[config.mk]
export PLATFORM = ihp-sg13g2
export DESIGN_NAME = tlb_lookup_cache_flat
export DESIGN_NICKNAME = d
export VERILOG_FILES = /design/src/rtl/tlb_pkg.sv /design/src/rtl/tlb_lookup_cache_if.sv /design/src/rtl/tlb_match_array.sv /design/src/rtl/tlb_lookup_cache.sv /design/src/flat_wrapper.sv
export SDC_FILE = /design/constraint.sdc
export NUM_CORES = 1
export LEC_CHECK = 0
export BUFFER_PORTS_ARGS = -buffer_cell sg13g2_buf_2
export CAP_MARGIN = 20
export CORE_ASPECT_RATIO = 1.4
export CORE_MARGIN = 24
export CORE_UTILIZATION = 50
export DETAILED_ROUTE_END_ITERATION = 10
export MAX_ROUTING_LAYER = Metal4
export PLACE_DENSITY = 0.69
export SLEW_MARGIN = 20
export SYNTH_ARGS = -nofsm -noshare
export SYNTH_HDL_FRONTEND = slang
export SYNTH_SLANG_ARGS = --single-unit
[constraint.sdc]
create_clock -name clk -period 7.42 [get_ports clk]
set_clock_uncertainty 0.15 [all_clocks]
set_input_delay 1.855 -clock clk [delete_from_list [all_inputs] [get_ports clk]]
set_output_delay 1.855 -clock clk [all_outputs]
set_load 0.02 [all_outputs]
[src/rtl/tlb_pkg.sv]
// Shared defaults and entry-layout helpers for the fetch-stage TLB lookup cache.
// Entries are packed as {valid, present, vpn, pfn} with pfn in the low bits.
package tlb_pkg;

  localparam int DEF_NUM_ENTRIES = 8;
  localparam int DEF_VA_W        = 32;
  localparam int DEF_PAGE_OFF_W  = 12;
  localparam int DEF_PFN_W       = 3;
  localparam int DEF_LIMIT_W     = 20;
  localparam int DEF_LINE_OFF_W  = 5;
  localparam int DEF_CNT_W       = 16;

  function automatic int vpn_width(input int va_w, input int page_off_w);
    return va_w - page_off_w;
  endfunction

  function automatic int ent_vpn_lsb(input int pfn_w);
    return pfn_w;
  endfunction

  function automatic int ent_present_bit(input int vpn_w, input int pfn_w);
    return vpn_w + pfn_w;
  endfunction

  function automatic int ent_valid_bit(input int vpn_w, input int pfn_w);
    return vpn_w + pfn_w + 1;
  endfunction

  function automatic int entry_width(input int vpn_w, input int pfn_w);
    return vpn_w + pfn_w + 2;
  endfunction

endpackage

[src/rtl/tlb_lookup_cache_if.sv]
// Lookup request / registered response channel between fetch and the TLB.
interface tlb_lookup_cache_if
  import tlb_pkg::*;
#(
  parameter int VA_W    = DEF_VA_W,
  parameter int LIMIT_W = DEF_LIMIT_W,
  parameter int PFN_W   = DEF_PFN_W
);

  logic               lk_valid;
  logic               lk_ready;
  logic [VA_W-1:0]    lk_vaddr;
  logic [LIMIT_W-1:0] lk_limit;
  logic               rsp_valid;
  logic               rsp_ready;
  logic               rsp_hit;
  logic [PFN_W-1:0]   rsp_pfn;
  logic               rsp_page_fault;
  logic               rsp_prot_exp;

  modport master (
    output lk_valid, lk_vaddr, lk_limit, rsp_ready,
    input  lk_ready, rsp_valid, rsp_hit, rsp_pfn, rsp_page_fault, rsp_prot_exp
  );

  modport slave (
    input  lk_valid, lk_vaddr, lk_limit, rsp_ready,
    output lk_ready, rsp_valid, rsp_hit, rsp_pfn, rsp_page_fault, rsp_prot_exp
  );

endinterface

[src/rtl/tlb_match_array.sv]
// Fully-associative VPN comparator array: one-hot hit vector plus the
// lowest-index hit, so duplicate matches still resolve deterministically.
module tlb_match_array #(
  parameter int NUM_ENTRIES = 8,
  parameter int VPN_W       = 20,
  parameter int IDX_W       = 3
) (
  input  logic [NUM_ENTRIES-1:0] entry_valid,
  input  logic [NUM_ENTRIES-1:0] entry_qual,
  input  logic [VPN_W-1:0]       entry_vpn [NUM_ENTRIES],
  input  logic [VPN_W-1:0]       key,
  output logic [NUM_ENTRIES-1:0] hit_vec,
  output logic                   any_hit,
  output logic [IDX_W-1:0]       hit_idx
);

  always_comb begin
    hit_vec = '0;
    hit_idx = '0;
    for (int i = 0; i < NUM_ENTRIES; i++) begin
      hit_vec[i] = entry_valid[i] & entry_qual[i] & (entry_vpn[i] == key);
    end
    for (int i = NUM_ENTRIES - 1; i >= 0; i--) begin
      if (hit_vec[i]) hit_idx = IDX_W'(i);
    end
  end

  assign any_hit = |hit_vec;

endmodule

[src/rtl/tlb_lookup_cache.sv]
// Registered fully-associative TLB with in-block fill, invalidate and
// saturating hit/miss counters; one lookup per cycle, one-cycle response.
module tlb_lookup_cache
  import tlb_pkg::*;
#(
  parameter int NUM_ENTRIES = DEF_NUM_ENTRIES,
  parameter int VA_W        = DEF_VA_W,
  parameter int PAGE_OFF_W  = DEF_PAGE_OFF_W,
  parameter int PFN_W       = DEF_PFN_W,
  parameter int LIMIT_W     = DEF_LIMIT_W,
  parameter int LINE_OFF_W  = DEF_LINE_OFF_W,
  parameter int CNT_W       = DEF_CNT_W,
  localparam int VPN_W      = vpn_width(VA_W, PAGE_OFF_W)
) (
  input  logic                 clk,
  input  logic                 rst,
  tlb_lookup_cache_if.slave    lk,
  output logic                 fill_ready,
  input  logic                 fill_valid,
  input  logic [VPN_W-1:0]     fill_vpn,
  input  logic [PFN_W-1:0]     fill_pfn,
  input  logic                 fill_present,
  input  logic                 inv_valid,
  input  logic [VPN_W-1:0]     inv_vpn,
  input  logic                 inv_all,
  input  logic                 cnt_clr,
  output logic [CNT_W-1:0]     hit_cnt,
  output logic [CNT_W-1:0]     miss_cnt
);

  localparam int IDX_W       = (NUM_ENTRIES > 1) ? $clog2(NUM_ENTRIES) : 1;
  localparam int ENTRY_W     = entry_width(VPN_W, PFN_W);
  localparam int VPN_LSB     = ent_vpn_lsb(PFN_W);
  localparam int PRESENT_BIT = ent_present_bit(VPN_W, PFN_W);
  localparam int VALID_BIT   = ent_valid_bit(VPN_W, PFN_W);

  logic [ENTRY_W-1:0]     ent_q [NUM_ENTRIES];
  logic [IDX_W-1:0]       ptr_q;
  logic [NUM_ENTRIES-1:0] valid_vec;
  logic [NUM_ENTRIES-1:0] present_vec;
  logic [VPN_W-1:0]       vpn_vec [NUM_ENTRIES];
  logic [PFN_W-1:0]       pfn_vec [NUM_ENTRIES];

  logic                   lk_any, dd_any;
  logic [IDX_W-1:0]       lk_idx, dd_idx;
  logic [NUM_ENTRIES-1:0] inv_hit_vec;
  logic [NUM_ENTRIES-1:0] lk_hit_vec_unused, dd_hit_vec_unused;
  logic                   inv_any_unused;
  logic [IDX_W-1:0]       inv_idx_unused;

  logic                   free_any;
  logic [IDX_W-1:0]       free_idx;
  logic [IDX_W-1:0]       fill_tgt;
  logic                   fill_adv;
  logic                   fill_fire;
  logic                   lk_accept;
  logic [VA_W-1:0]        line_end;
  logic [VA_W-1:0]        limit_ext;

  logic                   rsp_valid_q, rsp_hit_q, rsp_pf_q, rsp_prot_q;
  logic [PFN_W-1:0]       rsp_pfn_q;
  logic [CNT_W-1:0]       hit_cnt_q, miss_cnt_q;

  always_comb begin
    valid_vec   = '0;
    present_vec = '0;
    for (int i = 0; i < NUM_ENTRIES; i++) begin
      valid_vec[i]   = ent_q[i][VALID_BIT];
      present_vec[i] = ent_q[i][PRESENT_BIT];
      vpn_vec[i]     = ent_q[i][VPN_LSB +: VPN_W];
      pfn_vec[i]     = ent_q[i][0 +: PFN_W];
    end
  end

  // Lookup needs a present translation; fill dedupe and invalidate match any valid VPN.
  tlb_match_array #(.NUM_ENTRIES(NUM_ENTRIES), .VPN_W(VPN_W), .IDX_W(IDX_W)) u_lk_match (
    .entry_valid (valid_vec),
    .entry_qual  (present_vec),
    .entry_vpn   (vpn_vec),
    .key         (lk.lk_vaddr[VA_W-1:PAGE_OFF_W]),
    .hit_vec     (lk_hit_vec_unused),
    .any_hit     (lk_any),
    .hit_idx     (lk_idx)
  );

  tlb_match_array #(.NUM_ENTRIES(NUM_ENTRIES), .VPN_W(VPN_W), .IDX_W(IDX_W)) u_dd_match (
    .entry_valid (valid_vec),
    .entry_qual  ({NUM_ENTRIES{1'b1}}),
    .entry_vpn   (vpn_vec),
    .key         (fill_vpn),
    .hit_vec     (dd_hit_vec_unused),
    .any_hit     (dd_any),
    .hit_idx     (dd_idx)
  );

  tlb_match_array #(.NUM_ENTRIES(NUM_ENTRIES), .VPN_W(VPN_W), .IDX_W(IDX_W)) u_inv_match (
    .entry_valid (valid_vec),
    .entry_qual  ({NUM_ENTRIES{1'b1}}),
    .entry_vpn   (vpn_vec),
    .key         (inv_vpn),
    .hit_vec     (inv_hit_vec),
    .any_hit     (inv_any_unused),
    .hit_idx     (inv_idx_unused)
  );

  always_comb begin
    free_any = ~&valid_vec;
    free_idx = '0;
    for (int i = NUM_ENTRIES - 1; i >= 0; i--) begin
      if (!valid_vec[i]) free_idx = IDX_W'(i);
    end
    fill_tgt = ptr_q;
    fill_adv = 1'b0;
    if (dd_any) begin
      fill_tgt = dd_idx;
    end else if (free_any) begin
      fill_tgt = free_idx;
    end else begin
      fill_adv = 1'b1;
    end
  end

  // A fill racing an invalidate of the same VPN is dropped so the entry ends invalid.
  assign fill_ready = ~inv_all;
  assign fill_fire  = fill_valid & fill_ready & ~(inv_valid & (inv_vpn == fill_vpn));

  assign lk.lk_ready = ~rsp_valid_q | lk.rsp_ready;
  assign lk_accept   = lk.lk_valid & lk.lk_ready;
  assign line_end    = lk.lk_vaddr | VA_W'((64'd1 << LINE_OFF_W) - 64'd1);
  assign limit_ext   = VA_W'(lk.lk_limit);

  always_ff @(posedge clk or posedge rst) begin
    if (rst) begin
      for (int i = 0; i < NUM_ENTRIES; i++) ent_q[i] <= '0;
      ptr_q <= '0;
    end else if (inv_all) begin
      for (int i = 0; i < NUM_ENTRIES; i++) ent_q[i][VALID_BIT] <= 1'b0;
      ptr_q <= '0;
    end else begin
      if (fill_fire) begin
        ent_q[fill_tgt] <= {1'b1, fill_present, fill_vpn, fill_pfn};
        if (fill_adv) ptr_q <= ptr_q + 1'b1;
      end
      if (inv_valid) begin
        for (int i = 0; i < NUM_ENTRIES; i++) begin
          if (inv_hit_vec[i]) ent_q[i][VALID_BIT] <= 1'b0;
        end
      end
    end
  end

  always_ff @(posedge clk or posedge rst) begin
    if (rst) begin
      rsp_valid_q <= 1'b0;
      rsp_hit_q   <= 1'b0;
      rsp_pfn_q   <= '0;
      rsp_pf_q    <= 1'b0;
      rsp_prot_q  <= 1'b0;
    end else if (lk_accept) begin
      rsp_valid_q <= 1'b1;
      rsp_hit_q   <= lk_any;
      rsp_pfn_q   <= lk_any ? pfn_vec[lk_idx] : '0;
      rsp_pf_q    <= ~lk_any;
      rsp_prot_q  <= (line_end > limit_ext);
    end else if (lk.rsp_ready) begin
      rsp_valid_q <= 1'b0;
    end
  end

  always_ff @(posedge clk or posedge rst) begin
    if (rst) begin
      hit_cnt_q  <= '0;
      miss_cnt_q <= '0;
    end else if (cnt_clr) begin
      hit_cnt_q  <= '0;
      miss_cnt_q <= '0;
    end else if (lk_accept) begin
      if (lk_any && !(&hit_cnt_q)) hit_cnt_q <= hit_cnt_q + 1'b1;
      if (!lk_any && !(&miss_cnt_q)) miss_cnt_q <= miss_cnt_q + 1'b1;
    end
  end

  assign lk.rsp_valid      = rsp_valid_q;
  assign lk.rsp_hit        = rsp_hit_q;
  assign lk.rsp_pfn        = rsp_pfn_q;
  assign lk.rsp_page_fault = rsp_pf_q;
  assign lk.rsp_prot_exp   = rsp_prot_q;
  assign hit_cnt           = hit_cnt_q;
  assign miss_cnt          = miss_cnt_q;

endmodule
[src/flat_wrapper.sv]
// flat-port wrapper written by rule: the top's interface ports become plain ports
module tlb_lookup_cache_flat import tlb_pkg::*;
#(
  parameter int NUM_ENTRIES = DEF_NUM_ENTRIES,
  parameter int VA_W        = DEF_VA_W,
  parameter int PAGE_OFF_W  = DEF_PAGE_OFF_W,
  parameter int PFN_W       = DEF_PFN_W,
  parameter int LIMIT_W     = DEF_LIMIT_W,
  parameter int LINE_OFF_W  = DEF_LINE_OFF_W,
  parameter int CNT_W       = DEF_CNT_W,
  localparam int VPN_W      = vpn_width(VA_W, PAGE_OFF_W)
)
  (clk, rst, fill_ready, fill_valid, fill_vpn, fill_pfn, fill_present, inv_valid, inv_vpn, inv_all, cnt_clr, hit_cnt, miss_cnt, lk_lk_valid, lk_lk_vaddr, lk_lk_limit, lk_rsp_ready, lk_lk_ready, lk_rsp_valid, lk_rsp_hit, lk_rsp_pfn, lk_rsp_page_fault, lk_rsp_prot_exp);
  tlb_lookup_cache_if #(.VA_W(VA_W), .LIMIT_W(LIMIT_W), .PFN_W(PFN_W)) lk_i ();
  input  logic clk;
  input  logic rst;
  output logic fill_ready;
  input  logic fill_valid;
  input  logic [VPN_W-1:0] fill_vpn;
  input  logic [PFN_W-1:0] fill_pfn;
  input  logic fill_present;
  input  logic inv_valid;
  input  logic [VPN_W-1:0] inv_vpn;
  input  logic inv_all;
  input  logic cnt_clr;
  output logic [CNT_W-1:0] hit_cnt;
  output logic [CNT_W-1:0] miss_cnt;
  input wire logic [$bits(lk_i.lk_valid)-1:0] lk_lk_valid;
  input wire logic [$bits(lk_i.lk_vaddr)-1:0] lk_lk_vaddr;
  input wire logic [$bits(lk_i.lk_limit)-1:0] lk_lk_limit;
  input wire logic [$bits(lk_i.rsp_ready)-1:0] lk_rsp_ready;
  output wire logic [$bits(lk_i.lk_ready)-1:0] lk_lk_ready;
  output wire logic [$bits(lk_i.rsp_valid)-1:0] lk_rsp_valid;
  output wire logic [$bits(lk_i.rsp_hit)-1:0] lk_rsp_hit;
  output wire logic [$bits(lk_i.rsp_pfn)-1:0] lk_rsp_pfn;
  output wire logic [$bits(lk_i.rsp_page_fault)-1:0] lk_rsp_page_fault;
  output wire logic [$bits(lk_i.rsp_prot_exp)-1:0] lk_rsp_prot_exp;
  assign lk_i.lk_valid = lk_lk_valid;
  assign lk_i.lk_vaddr = lk_lk_vaddr;
  assign lk_i.lk_limit = lk_lk_limit;
  assign lk_i.rsp_ready = lk_rsp_ready;
  assign lk_lk_ready = lk_i.lk_ready;
  assign lk_rsp_valid = lk_i.rsp_valid;
  assign lk_rsp_hit = lk_i.rsp_hit;
  assign lk_rsp_pfn = lk_i.rsp_pfn;
  assign lk_rsp_page_fault = lk_i.rsp_page_fault;
  assign lk_rsp_prot_exp = lk_i.rsp_prot_exp;
  tlb_lookup_cache #(.NUM_ENTRIES(NUM_ENTRIES), .VA_W(VA_W), .PAGE_OFF_W(PAGE_OFF_W), .PFN_W(PFN_W), .LIMIT_W(LIMIT_W), .LINE_OFF_W(LINE_OFF_W), .CNT_W(CNT_W)) u_core (.clk(clk), .rst(rst), .lk(lk_i), .fill_ready(fill_ready), .fill_valid(fill_valid), .fill_vpn(fill_vpn), .fill_pfn(fill_pfn), .fill_present(fill_present), .inv_valid(inv_valid), .inv_vpn(inv_vpn), .inv_all(inv_all), .cnt_clr(cnt_clr), .hit_cnt(hit_cnt), .miss_cnt(miss_cnt));
endmodule
After elaboration in Yosys (flattened, before gate mapping)
Cells that the tools add are included.

Add/sub/neg operators: 3. $lt $le $gt $ge: 4. Equality and inequality tests: 25. Multiplexer cells: 71. Bitwise gates (word level): 43. Reduce and logical (&&, ||, !) cells: 21.

Operators with widths (count): 20-bit equality test (25); 200-bit bitwise mux (1); 200-bit two-way mux (1); 16-bit two-way mux (6); 3-bit two-way mux (32); 25-bit demux with 3-bit select (1); 1-bit AND (36); 16-bit by 1-bit adder with 16-bit output (second input constant) (2); 32-bit by 20-bit > comparator with 1-bit output (1); 16-bit AND reduction (2); 1-bit two-way mux (28); 25-bit two-way mux (1); 8-bit OR reduction (2); 2-bit nonzero test (6); 3-bit binary-select mux with 3-bit select (1); 4-bit >= comparator (second input constant) (2); 3-bit inverter with 4-bit output (2); 2-bit AND reduction (4); 8-bit AND reduction (1); 4-bit by 1-bit < comparator with 1-bit output (second input constant) (1); 1-bit inverter (4); 3-bit by 1-bit adder with 3-bit output (second input constant) (1); 1-bit logical AND (3); 1-bit logical NOT (3); 1-bit bitwise OR (1).

Bits in registers: 242. Input port bits: 104. Output and inout port bits: 41. Logic and storage cells: 191.

Depth between registers and ports, before layout
Gate-level depths: netlist of the first run.

Depth in word-level cells: 21. Depth in mapped cells: 15. Depth with buffers taken out: 9.

Modules after synthesis
Synthesis of the first run repeated with hierarchy kept, for this count alone.

Cells, all modules: 1583. Area, all modules: 31122.4 um^2.

Modules (own cells, without submodules): tlb_lookup_cache (instances 1, cells an instance 818, area each 20181.5 um^2, seq. area each 11855.3 um^2); tlb_match_array (instances 3, cells an instance 255, area each 3646.9 um^2, seq. area each 0.0 um^2).

Worst setup path before layout of the first run
OpenSTA, ideal clock, no wires.

Path type: in2out. Start point: input inv_all. End point: output fill_ready. Arrival: 2193 ps. Setup slack: 3222 ps. Stages on the path: 3. Buffers on the path: 2. Path through: buf_1 buf_1 inv_1.

Longest elaborated chain between the ends: 1.

RTL lines: from (decl) (line flat_wrapper.sv:24) `input logic inv_all;`; 1-bit inverter (no source line); to (decl) (line flat_wrapper.sv:17) `output logic fill_ready;`.

Every way passes these cells.

Worst setup path in the final report of the first run
Start point: input fill_vpn[5]. End point: register u_core.ent_q[17] (netlist bit).

Longest elaborated chain between the ends: 17. Elaborated cells between the ends (all ways): 38. Those cells by class: order compare (2); eq/ne (9); mux (12); bitwise (12); reduce/logical (3).

RTL lines: from (decl) (line flat_wrapper.sv:19) `input logic [VPN_W-1:0] fill_vpn;`; 20-bit equality test (line tlb_match_array.sv:21) `hit_vec[i] = entry_valid[i] & entry_qual[i] & (entry_vpn[i] == key);`; 1-bit AND (line tlb_match_array.sv:21); 3-bit two-way mux (8 in series) (line tlb_match_array.sv:24) `if (hit_vec[i]) hit_idx = IDX_W'(i);`; 3-bit two-way mux (line tlb_lookup_cache.sv:114) `if (dd_any) begin`; 3-bit inverter with 4-bit output (not written as such) (line tlb_lookup_cache.sv:141) `ent_q[fill_tgt] <= {1'b1, fill_present, fill_vpn, fill_pfn};`; 4-bit >= comparator (not written as such) or 4-bit by 1-bit < comparator with 1-bit output (tied branches) (line tlb_lookup_cache.sv:141); 1-bit logical AND (not written as such) (line tlb_lookup_cache.sv:141); 25-bit two-way mux (not written as such) (line tlb_lookup_cache.sv:141); 25-bit demux with 3-bit select (line tlb_lookup_cache.sv:141); 200-bit bitwise mux (line tlb_lookup_cache.sv:141); to (signal, indexed assignment) (line tlb_lookup_cache.sv:141); to (decl) (line tlb_lookup_cache.sv:37) `logic [ENTRY_W-1:0] ent_q [NUM_ENTRIES];`.

Several ways; a longest one is shown, not always the timed one. A chain may end at the register's enable or synchronous reset.

==> run metrics, run 1 <==
TNS Setup=0 ns; WL Metal2=38.1 mm; Sw Pwr=735 uW; mapped cell area=33100 um^2; Synth area leader=dfrbpq_1; DRC=0; detailed placer's ending HPWL=64.6 mm; Worst Hold Class=register to register; Routed WL=85.0 mm; starting density of the core=0.510; Metal3 wire length=37.1 mm; actual slew at the worst max-slew pin=0.707 ns; post-synthesis cell count=1863; max-slew violation count=0; Pleak=2.18 uW; Final min period=5.17 ns; Yosys top cell area share=0.358; Area contributors post-synth=dfrbpq_1 36%, xnor2_1 20%, mux2_1 11%, nand4_1 4.7%, buf_8 4.1%; Yosys warnings=1; port buffer count=139; relative slew slack=0.718; Pwr Density=109 nW/um^2; Syn Area/Cell=17.8 um^2; vias in the first global route=13920; Hold Violations, Final=0; first-pass GRT wire length=119 mm; critical path class=primary input to register; count leader, synth=xnor2_1; final core occ=0.512; max-fanout violation count=0; CTS Sinks=242; clock-pin slew on the worst setup and hold paths=0.02 ns; Skew-Pair Late Insertion Delay=0.26 ns; antenna violations before repair=0; Int Power=2900 uW; CTS tree=built; HP Start=u_core.lk.rsp_prot_exp$_DFFE_PP0P_; CP Launch Point=fill_vpn[5]; final setup fails=0; post-synthesis simple-gate area fraction=0.144; clock tree buffer depth=3; crit path max fanout=8; Placer Congestion=0.731; Worst setup EP type=register; Die Span X=266 um; Crit Reg-Reg Startpoint=u_core.ent_q[59]$_DFFE_PP0P_; Main synth FF type=dfrbpq_1; cts repair resizes=0; Seq/Total Area, Yosys=0.358; clock share of power=0.340; CTS Hold Bufs=0; switching share of total power=0.202; global-route usage over all layers=0.161; DR vias=14332; Area Overhead vs Synth=0.334%; clock root buffer=buf_16; largest family of logic cells by synthesized area=XOR/XNOR gates; Critical Path AT=5.16 ns; largest net degree at the start of global routing=9; # IOs=145; Nets=1987; Site Rows=79; drt wl/cell=45.1 um; outcome=finished clean; compound-cell area share of the yosys netlist=0.0240; DRT iter0 DRCs=1331; logic gate share of total power=0.120; placed instance area=31300 um^2; post-synthesis xor/xnor area fraction=0.235; Die H=353 um; TritonRoute pass-1 iters=5; Post-Syn Nets=1967; RSZ-0062 raised after global routing=no; startpoint types=primary input; fin area=33200 um^2; most instantiated cells after synthesis=458 x xnor2_1, 242 x dfrbpq_1, 194 x mux2_1; TritonCTS Buffers=40; drt via density=7.61; Distinct cells, synth=37; crit share post-route=0.697; fmax=0.193 GHz; total of max-cap violations=0; Tapcells=0; total gr overflow=0; Placeable Area=64900 um^2; share of cells above drive strength 1=0.112; sequential share of power=0.540; CTS H-Tree Depth=3; Critical Path RT=7.41 ns; setup bufs post-CTS=0; remaining antenna violation count=0; maximum vdd drop=3860 uV; diodes inserted=0; die area=93600 um^2; WL Metal4=9.85 mm; synthesized flop and latch total=242; post-synthesis mux area share=0.109
metrics by stage:
step	hold WS, ns	cells	worst slack (ns)	power, uW
after floorplan	0.148	1863	1.12	2340
after global placement	0.124	1841	2.09	2380
after detailed placement	0.131	1841	2.06	2400
after CTS	0.139	1883	2.35	3620
after global routing	0.164	1883	2.13	3710
final	0.141	1883	2.25	3630
final cells by class:
| type | instances | area (um^2) |
|---|---|---|
| inverters | 30 | 163 |
| flip-flops and latches | 242 | 11900 |
| multi-input cells | 1277 | 16900 |
| clock buffers | 42 | 1910 |
| repair buffers | 292 | 2370 |
| fillers | 3559 | 31700 |
worst paths after layout:
path,to,slack (ns),cells after the start
max in group asynchronous,u_core.miss_cnt[3]$_DFFE_PP0P_,3.63,8
min in group asynchronous,u_core.ent_q[47]$_DFFE_PP0P_,1.79,2
max,u_core.ent_q[17]$_DFFE_PP0P_,2.25,15
max reg2reg,u_core.ent_q[17]$_DFFE_PP0P_,4.27,12
min,u_core.lk.rsp_prot_exp$_DFFE_PP0P_,0.14,2
min reg2reg,u_core.lk.rsp_prot_exp$_DFFE_PP0P_,0.14,2
power groups by stage:
stage / Combinational (uW) / Sequential, uW / Clock (uW)
global route: 462 / 1970 / 1280
finish: 434 / 1960 / 1240
global placement: 410 / 1970 / 0
CTS: 424 / 1960 / 1230
floorplan: 416 / 1920 / 0
detailed placement: 421 / 1970 / 0
layer usage:
| layer | track usage | share of wire |
|---|---|---|
| Metal2 | 0.278 | 0.45 |
| Metal3 | 0.178 | 0.44 |
| Metal4 | 0.0228 | 0.12 |
| Metal5 | - | 0 |
cell families after synthesis:
| group | after synthesis |
|---|---|
| buffers and inverters | 344 |
| and+or+nand+nor | 471 |
| AOI/OAI and AO/OA | 73 |
| muxes | 196 |
| xor gates and xnor gates | 537 |
| DFF | 242 |
cells in the final DEF, fill, tap and decap left out:
master / n
nor3_1: 17
mux2_1: 194
dfrbpq_1: 242
or3_1: 1
and3_1: 7
and2_1: 13
o21ai_1: 19
nor2b_2: 3
xor2_1: 79
mux4_1: 2
nor2_1: 62
inv_1: 30
nand2b_1: 32
a21o_1: 4
nand3_1: 56
buf_2: 139
nand2_1: 41
nand4_1: 142
nor2b_1: 10
or2_1: 5
a21oi_1: 19
nand2b_2: 2
xnor2_1: 458
nand2_2: 5
nor4_1: 44
a221oi_1: 16
and4_1: 6
a22oi_1: 14
a21oi_2: 1
nand3b_1: 4
buf_1: 153
nor3_2: 4
or4_1: 2
buf_16: 42
nor4_2: 15
critical path, cell delays in order:
cell     delay [ns]
buf_2          0.11
buf_1          0.29
buf_1          0.35
xnor2_1        0.16
nand4_1        0.16
nor4_2         0.33
nand2_2        0.09
o21ai_1        0.11
a21oi_1        0.10
o21ai_1        0.20
buf_1          0.21
nand3_1        0.52
buf_1          0.28
buf_1          0.20
mux2_1         0.17
flip-flops by register name (all words and copies together) (netlist names):
name / count
u_core.ent_q: 200
u_core.hit_cnt: 16
u_core.miss_cnt: 16
u_core.lk.rsp_pfn: 3
u_core.ptr_q: 3
u_core.lk.rsp_hit: 1
u_core.lk.rsp_page_fault: 1
u_core.lk.rsp_prot_exp: 1
u_core.lk.rsp_valid: 1
Note: power is estimated with default switching activity, not from simulation.
==> run 2: changes to the inputs <==
--- a/config.mk
+++ b/config.mk
@@ -12,7 +12,7 @@
 export CORE_UTILIZATION = 50
 export DETAILED_ROUTE_END_ITERATION = 10
 export MAX_ROUTING_LAYER = Metal4
-export PLACE_DENSITY = 0.69
+export PLACE_DENSITY = 0.72
 export SLEW_MARGIN = 20
 export SYNTH_ARGS = -nofsm -noshare
 export SYNTH_HDL_FRONTEND = slang
==> constraint.sdc (replaced) <==
create_clock -name clk -period 4.3 [get_ports clk]
set_clock_uncertainty 0.15 [all_clocks]
set_input_delay 1.075 -clock clk [delete_from_list [all_inputs] [get_ports clk]]
set_output_delay 1.075 -clock clk [all_outputs]
set_load 0.02 [all_outputs]
==> run 2 against run 1 <==
Combinational power is 74% higher. Clock power is 73% higher. Hold slack better by 0.0010 ns. Die area stayed put. Register-to-register slack worse by 2.7 ns. Non-clock buffer count is 21 higher. Core utilization is 0.41 points higher. Count of clock-buffer cells in the layout stayed put. Setup slack worse by 1.6 ns. Sequential cell count stayed put. Via count is 0.91% higher. Critical path type unchanged. Critical endpoint is now u_core.ent_q[154]$_DFFE_PP0P_. Largest cell class unchanged. Highest routed layer unchanged.
==> run metrics, run 2 (same netlist as run 1, synthesis figures left out) <==
Routed WL=85.0 mm (about the same); CTS tree=built (unchanged); Biggest register=u_core.ent_q (unchanged); Site Rows=79 (unchanged); max-fanout violation count=0 (unchanged); crit share post-route=0.848; HP Start=u_core.lk.rsp_hit$_DFFE_PP0P_ (was u_core.lk.rsp_prot_exp$_DFFE_PP0P_); most common cell after layout, fill and taps aside=xnor2_1 (unchanged); cts repair resizes=0 (unchanged); global-route usage over all layers=0.162 (was 0.161); TNS Setup=0 ns (unchanged); largest net degree at the start of global routing=9 (unchanged); Placer Congestion=0.760 (was 0.731); Hold Path Depth=2 (unchanged); Tapcells=0 (unchanged); Final min period=3.65 ns; fmax=0.274 GHz; vias in the first global route=13860 (was 13920); Pleak=2.17 uW (was 2.18 uW); reg2reg end=u_core.ent_q[154]$_DFFE_PP0P_ (was u_core.ent_q[17]$_DFFE_PP0P_); Area Overhead vs Synth=1.13% (was 0.334%); setup bufs post-CTS=0 (unchanged); clock-pin slew on the worst setup and hold paths=0.03 ns (was 0.02 ns); detailed placer's ending HPWL=66.0 mm (was 64.6 mm); clock tree buffer depth=3 (unchanged); drt via density=7.60 (was 7.61); final setup fails=0 (unchanged); outcome=finished clean (unchanged); TritonRoute pass-1 iters=5 (unchanged); Pwr Density=188 nW/um^2 (was 109 nW/um^2); Nets=2008 (was 1987); TritonCTS Buffers=40 (unchanged); Worst Hold Class=register to register (unchanged); actual slew at the worst max-slew pin=0.626 ns (was 0.707 ns); CTS Hold Bufs=0 (unchanged); maximum vdd drop=3100 uV (was 3860 uV); reg2reg setup slack=1.56 ns (was 4.27 ns); first-pass GRT wire length=119 mm (about the same); Placeable Area=64900 um^2 (unchanged); most frequent cells in the layout=458 x xnor2_1, 242 x dfrbpq_1, 194 x mux2_1 (unchanged); critical path cell sequence=buf_2 -> buf_1 -> xnor2_1 -> nand4_1 -> nor4_2 -> nand4_1 -> and2_1 -> a221oi_1 -> nor2b_2 -> nand2_1 -> buf_1 -> mux2_1 (was buf_2 -> buf_1 -> buf_1 -> xnor2_1 -> nand4_1 -> nor4_2 -> nand2_2 -> o21ai_1 -> a21oi_1 -> o21ai_1 -> buf_1 -> nand3_1 -> buf_1 -> buf_1 -> mux2_1); RSZ-0062 raised after global routing=no (unchanged); Skew-Pair Late Insertion Delay=0.27 ns (was 0.26 ns); Hold Violations, Final=0 (unchanged); DR vias=14463 (was 14332); crit path max fanout=8 (unchanged); remaining antenna violation count=0 (unchanged); final core occ=0.516 (was 0.512); Worst R2R Path Depth=10 (was 12); DRT iter0 DRCs=1535 (was 1331); CTS Sinks=242 (unchanged); Critical Path Slowest Stage Cell=a221oi_1 (was nand3_1); critical path class=primary input to register (unchanged); startpoint types=primary input (unchanged); drt wl/cell=44.6 um (was 45.1 um); Hold Path Sink=u_core.lk.rsp_hit$_DFFE_PP0P_ (was u_core.lk.rsp_prot_exp$_DFFE_PP0P_); diodes inserted=0 (unchanged); Critical Path RT=4.29 ns (was 7.41 ns); Critical Path AT=3.64 ns (was 5.16 ns); # IOs=145 (unchanged); total of max-cap violations=0 (unchanged); Die H=353 um (unchanged); Crit Reg-Reg Startpoint=u_core.ent_q[9]$_DFFE_PP0P_ (was u_core.ent_q[59]$_DFFE_PP0P_); relative slew slack=0.750 (was 0.718); crit-path max cell delay=0.39 ns (was 0.52 ns); DRC=0 (unchanged); max-slew violation count=0 (unchanged); Die Span X=266 um (unchanged); Worst setup EP type=register (unchanged); port buffer count=139 (unchanged); die area=93600 um^2 (unchanged); share of cells above drive strength 1=0.124 (was 0.112); CTS H-Tree Depth=3 (unchanged); clock root buffer=buf_16 (unchanged); antenna violations before repair=0 (unchanged); Largest register FFs=200 (unchanged); starting density of the core=0.510 (unchanged); total gr overflow=0 (unchanged)
[run 2: layout make-up]
cell class	instances	area, um^2
Fill cell	3513	31400
Multi-Input combinational cell	1277	16900
Sequential cell	242	11900
Timing Repair Buffer	313	2630
Clock buffer	42	1910
Inverter	30	165
[run 2: metrics by stage]
| stage | worst slack, ns | cells | power [uW] | instance area [um^2] | hold WS (ns) |
|---|---|---|---|---|---|
| floorplan | 0.795 | 1863 | 4010 | 33100 | 0.148 |
| global placement | 0.503 | 1862 | 4120 | 31600 | 0.126 |
| CTS | 0.762 | 1904 | 6260 | 33500 | 0.147 |
| detailed placement | 0.462 | 1862 | 4140 | 31600 | 0.139 |
| finish | 0.652 | 1904 | 6290 | 33500 | 0.142 |
| global route | 0.541 | 1904 | 6420 | 33500 | 0.163 |
[run 2: worst max path at each step]
| stage | start | end | cells past startpoint |
|---|---|---|---|
| final | fill_vpn[6] | u_core.ent_q[154]$_DFFE_PP0P_ | 12 |
| after global routing | fill_vpn[17] | u_core.ent_q[46]$_DFFE_PP0P_ | 13 |
| after CTS | fill_vpn[14] | u_core.ent_q[154]$_DFFE_PP0P_ | 11 |
| after detailed placement | fill_vpn[14] | u_core.ent_q[154]$_DFFE_PP0P_ | 11 |
| after global placement | fill_vpn[17] | u_core.ent_q[45]$_DFFE_PP0P_ | 13 |
| after floorplan | rst | u_core.ent_q[0]$_DFFE_PP0P_ | 1 |
[run 2: power by group]
part,internal [uW],switching [uW],total [uW]
registers,3230,158,3390
logic,345,408,754
clock network,1420,718,2140
[run 2: per-layer routing]
metal,routed length (um),part of all wire,up-vias,GRT usage
Metal1,-,-,6470,-
Metal2,36900,0.43,6895,0.278
Metal3,37500,0.44,1098,0.181
Metal4,10600,0.12,0,0.0231
Metal5,0,0,-,-
[run 2: critical path, delay by kind of cell]
kind                      cells  cell delay (ns)
AOI/OAI and AO/OA             1             0.39
and+or+nand+nor               6             1.08
xor gates and xnor gates      1             0.15
muxes                         1             0.23
buffers and inverters         3             0.69
==> run 3: changes to the inputs <==
--- a/config.mk
+++ b/config.mk
@@ -12,7 +12,7 @@
 export CORE_UTILIZATION = 50
 export DETAILED_ROUTE_END_ITERATION = 10
 export MAX_ROUTING_LAYER = Metal4
-export PLACE_DENSITY = 0.72
+export PLACE_DENSITY = 0.69
 export SLEW_MARGIN = 20
 export SYNTH_ARGS = -nofsm -noshare
 export SYNTH_HDL_FRONTEND = slang
==> constraint.sdc (replaced) <==
create_clock -name clk -period 3.6 [get_ports clk]
set_clock_uncertainty 0.15 [all_clocks]
set_input_delay 0.9 -clock clk [delete_from_list [all_inputs] [get_ports clk]]
set_output_delay 0.9 -clock clk [all_outputs]
set_load 0.02 [all_outputs]
==> run 3 against run 2 <==
Combinational power rose by 23%. Total power rose by 20%. Register-to-register slack got worse by 0.52 ns. Non-clock buffer count increased by 25. Setup slack lost 0.33 ns. Die area stayed put. Routed wire length increased by 2.0%. Cell count is 1.3% higher. Cell area rose by 1.2%. Hold slack got worse by 0.00058 ns. Sequential cell count did not move. Via count hardly changed. Largest power group unchanged. Highest routed layer unchanged.
==> run metrics, run 3 (same netlist as run 1, synthesis figures left out) <==
diodes inserted=0 (unchanged); Area Overhead vs Synth=2.38% (was 1.13%); TNS Setup=0 ns (unchanged); antenna violations before repair=0 (unchanged); cts repair resizes=0 (unchanged); RSZ-0062 raised after global routing=no (unchanged); CTS Hold Bufs=0 (unchanged); TritonRoute pass-1 iters=6 (was 5); starting density of the core=0.510 (unchanged); Final min period=3.28 ns; total of max-cap violations=0 (unchanged); total gr overflow=0 (unchanged); maximum vdd drop=5460 uV (was 3100 uV); clock tree buffer depth=3 (unchanged); crit path max fanout=7 (was 8); drt via density=7.50 (was 7.60); clock-pin slew on the worst setup and hold paths=0.03 ns (about the same); DRT iter0 DRCs=1501 (was 1535); Critical Path RT=3.56 ns (was 4.29 ns); Hold Violations, Final=0 (unchanged); CTS tree=built (unchanged); Worst Hold Class=register to register (unchanged); die area=93600 um^2 (unchanged); most frequent cells in the layout=458 x xnor2_1, 242 x dfrbpq_1, 194 x mux2_1 (unchanged); port buffer count=139 (unchanged); Critical Path Slowest Stage Cell=nor4_1 (was a221oi_1); Pwr Density=222 nW/um^2 (was 188 nW/um^2); Routed WL=86.6 mm (was 85.0 mm); fmax=0.305 GHz; DR vias=14471 (was 14463); crit share post-route=0.911; WL Metal2=38.9 mm (was 36.9 mm); Largest register FFs=200 (unchanged); remaining antenna violation count=0 (unchanged); global-route usage over all layers=0.165 (was 0.162); placed instance area=32000 um^2 (was 31600 um^2); Placer Congestion=0.736 (was 0.760); Die Span X=266 um (unchanged); crit-path max cell delay=0.45 ns (was 0.39 ns); Post-Place Setup Slack=0.179 ns (was 0.462 ns); Site Rows=79 (unchanged); Die H=353 um (unchanged); Biggest register=u_core.ent_q (unchanged); CTS Sinks=242 (unchanged); most common cell after layout, fill and taps aside=xnor2_1 (unchanged); startpoint types=primary input (unchanged); clock root buffer=buf_16 (unchanged); Pleak=2.14 uW (was 2.17 uW); DRC=0 (unchanged); outcome=finished clean (unchanged); Tapcells=0 (unchanged); Skew-Pair Late Insertion Delay=0.27 ns (about the same); vias in the first global route=14024 (was 13860); final setup fails=0 (unchanged); Nets=2033 (was 2008); final setup margin=0.320 ns (was 0.652 ns); max-slew violation count=0 (unchanged); Critical Path AT=3.24 ns (was 3.64 ns); actual slew at the worst max-slew pin=0.642 ns (was 0.626 ns); Top Family by Delay on Critical Path=simple AND/OR/NAND/NOR gates (unchanged); TritonCTS Buffers=40 (unchanged); crit path buf inv count=3 (unchanged); share of cells above drive strength 1=0.139 (was 0.124); detailed placer's ending HPWL=66.8 mm (was 66.0 mm); # IOs=145 (unchanged); CTS H-Tree Depth=3 (unchanged); setup bufs post-CTS=0 (unchanged); Pwr Total=7540 uW (was 6290 uW); largest net degree at the start of global routing=9 (unchanged); drt wl/cell=44.9 um (was 44.6 um); Placeable Area=64900 um^2 (unchanged); relative slew slack=0.744 (was 0.750); critical path cell sequence=buf_2 -> buf_4 -> xnor2_1 -> nand4_1 -> nor4_1 -> a22oi_1 -> and3_1 -> nor3_2 -> nor2b_2 -> nand2_2 -> buf_1 -> a221oi_1 (was buf_2 -> buf_1 -> xnor2_1 -> nand4_1 -> nor4_2 -> nand4_1 -> and2_1 -> a221oi_1 -> nor2b_2 -> nand2_1 -> buf_1 -> mux2_1); fin area=33900 um^2 (was 33500 um^2); first-pass GRT wire length=121 mm (was 119 mm); WL Metal4=8.61 mm (was 10.6 mm); critical path class=primary input to register (unchanged); Metal3 wire length=39.1 mm (was 37.5 mm); Worst setup EP type=register (unchanged); max-fanout violation count=0 (unchanged)
run 3: cell count changes in the layout (fill, tap and decap cells not counted), sizes merged:
cell and delta:
buf +25
run 3: worst paths after layout:
kind	start	to	slack (ns)	cells past startpoint
setup / recovery	fill_vpn[6]	u_core.ent_q[74]$_DFF_PP0_	0.32	12
hold / removal	u_core.lk.rsp_hit$_DFFE_PP0P_	u_core.lk.rsp_hit$_DFFE_PP0P_	0.14	2
setup reg to reg	u_core.ent_q[58]$_DFFE_PP0P_	u_core.ent_q[74]$_DFF_PP0_	1.04	10
hold reg to reg	u_core.lk.rsp_hit$_DFFE_PP0P_	u_core.lk.rsp_hit$_DFFE_PP0P_	0.14	2
max in group asynchronous	rst	u_core.ent_q[26]$_DFFE_PP0P_	1.62	6
min in group asynchronous	rst	u_core.ent_q[14]$_DFFE_PP0P_	0.90	3
run 3: cell type report:
cell class              instances  area [um^2]
fillers                      3600        31000
repair buffers                338         3050
flip-flops and latches        242        11900
clock buffers                  42         1910
inverters                      30          165
multi-input cells            1277        16900
run 3: worst reg2reg max path, delay by kind of cell, from the launching register on:
family / cells / stage delay [ns]
AOI/OAI and AO/OA: 2 / 0.50
DFF: 1 / 0.27
and+or+nand+nor: 6 / 1.13
xor gates and xnor gates: 1 / 0.14
buffers and inverters: 1 / 0.23
run 3: power breakdown:
group | internal [uW] | total, uW | switching (uW)
Clock | 1700 | 2570 | 869
Sequential | 3860 | 4040 | 178
Combinational | 424 | 927 | 503
Total | 5980 | 7540 | 1550
run 3: layer usage:
metal / global-route usage / part of all wire / up-vias
Metal5: - / 0 / -
Metal4: 0.0148 / 0.099 / 0
Metal3: 0.190 / 0.45 / 957
Metal2: 0.285 / 0.45 / 6996
Metal1: - / - / 6518
run 3: through the flow:
step,std cells,util,hold slack (ns)
6_report,1929,0.522,0.141
5_1_grt,1929,0.522,0.164
4_1_cts,1929,0.522,0.146
3_5_place_dp,1887,0.493,0.138
3_3_place_gp,1887,0.493,0.126
2_1_floorplan,1863,-,0.148
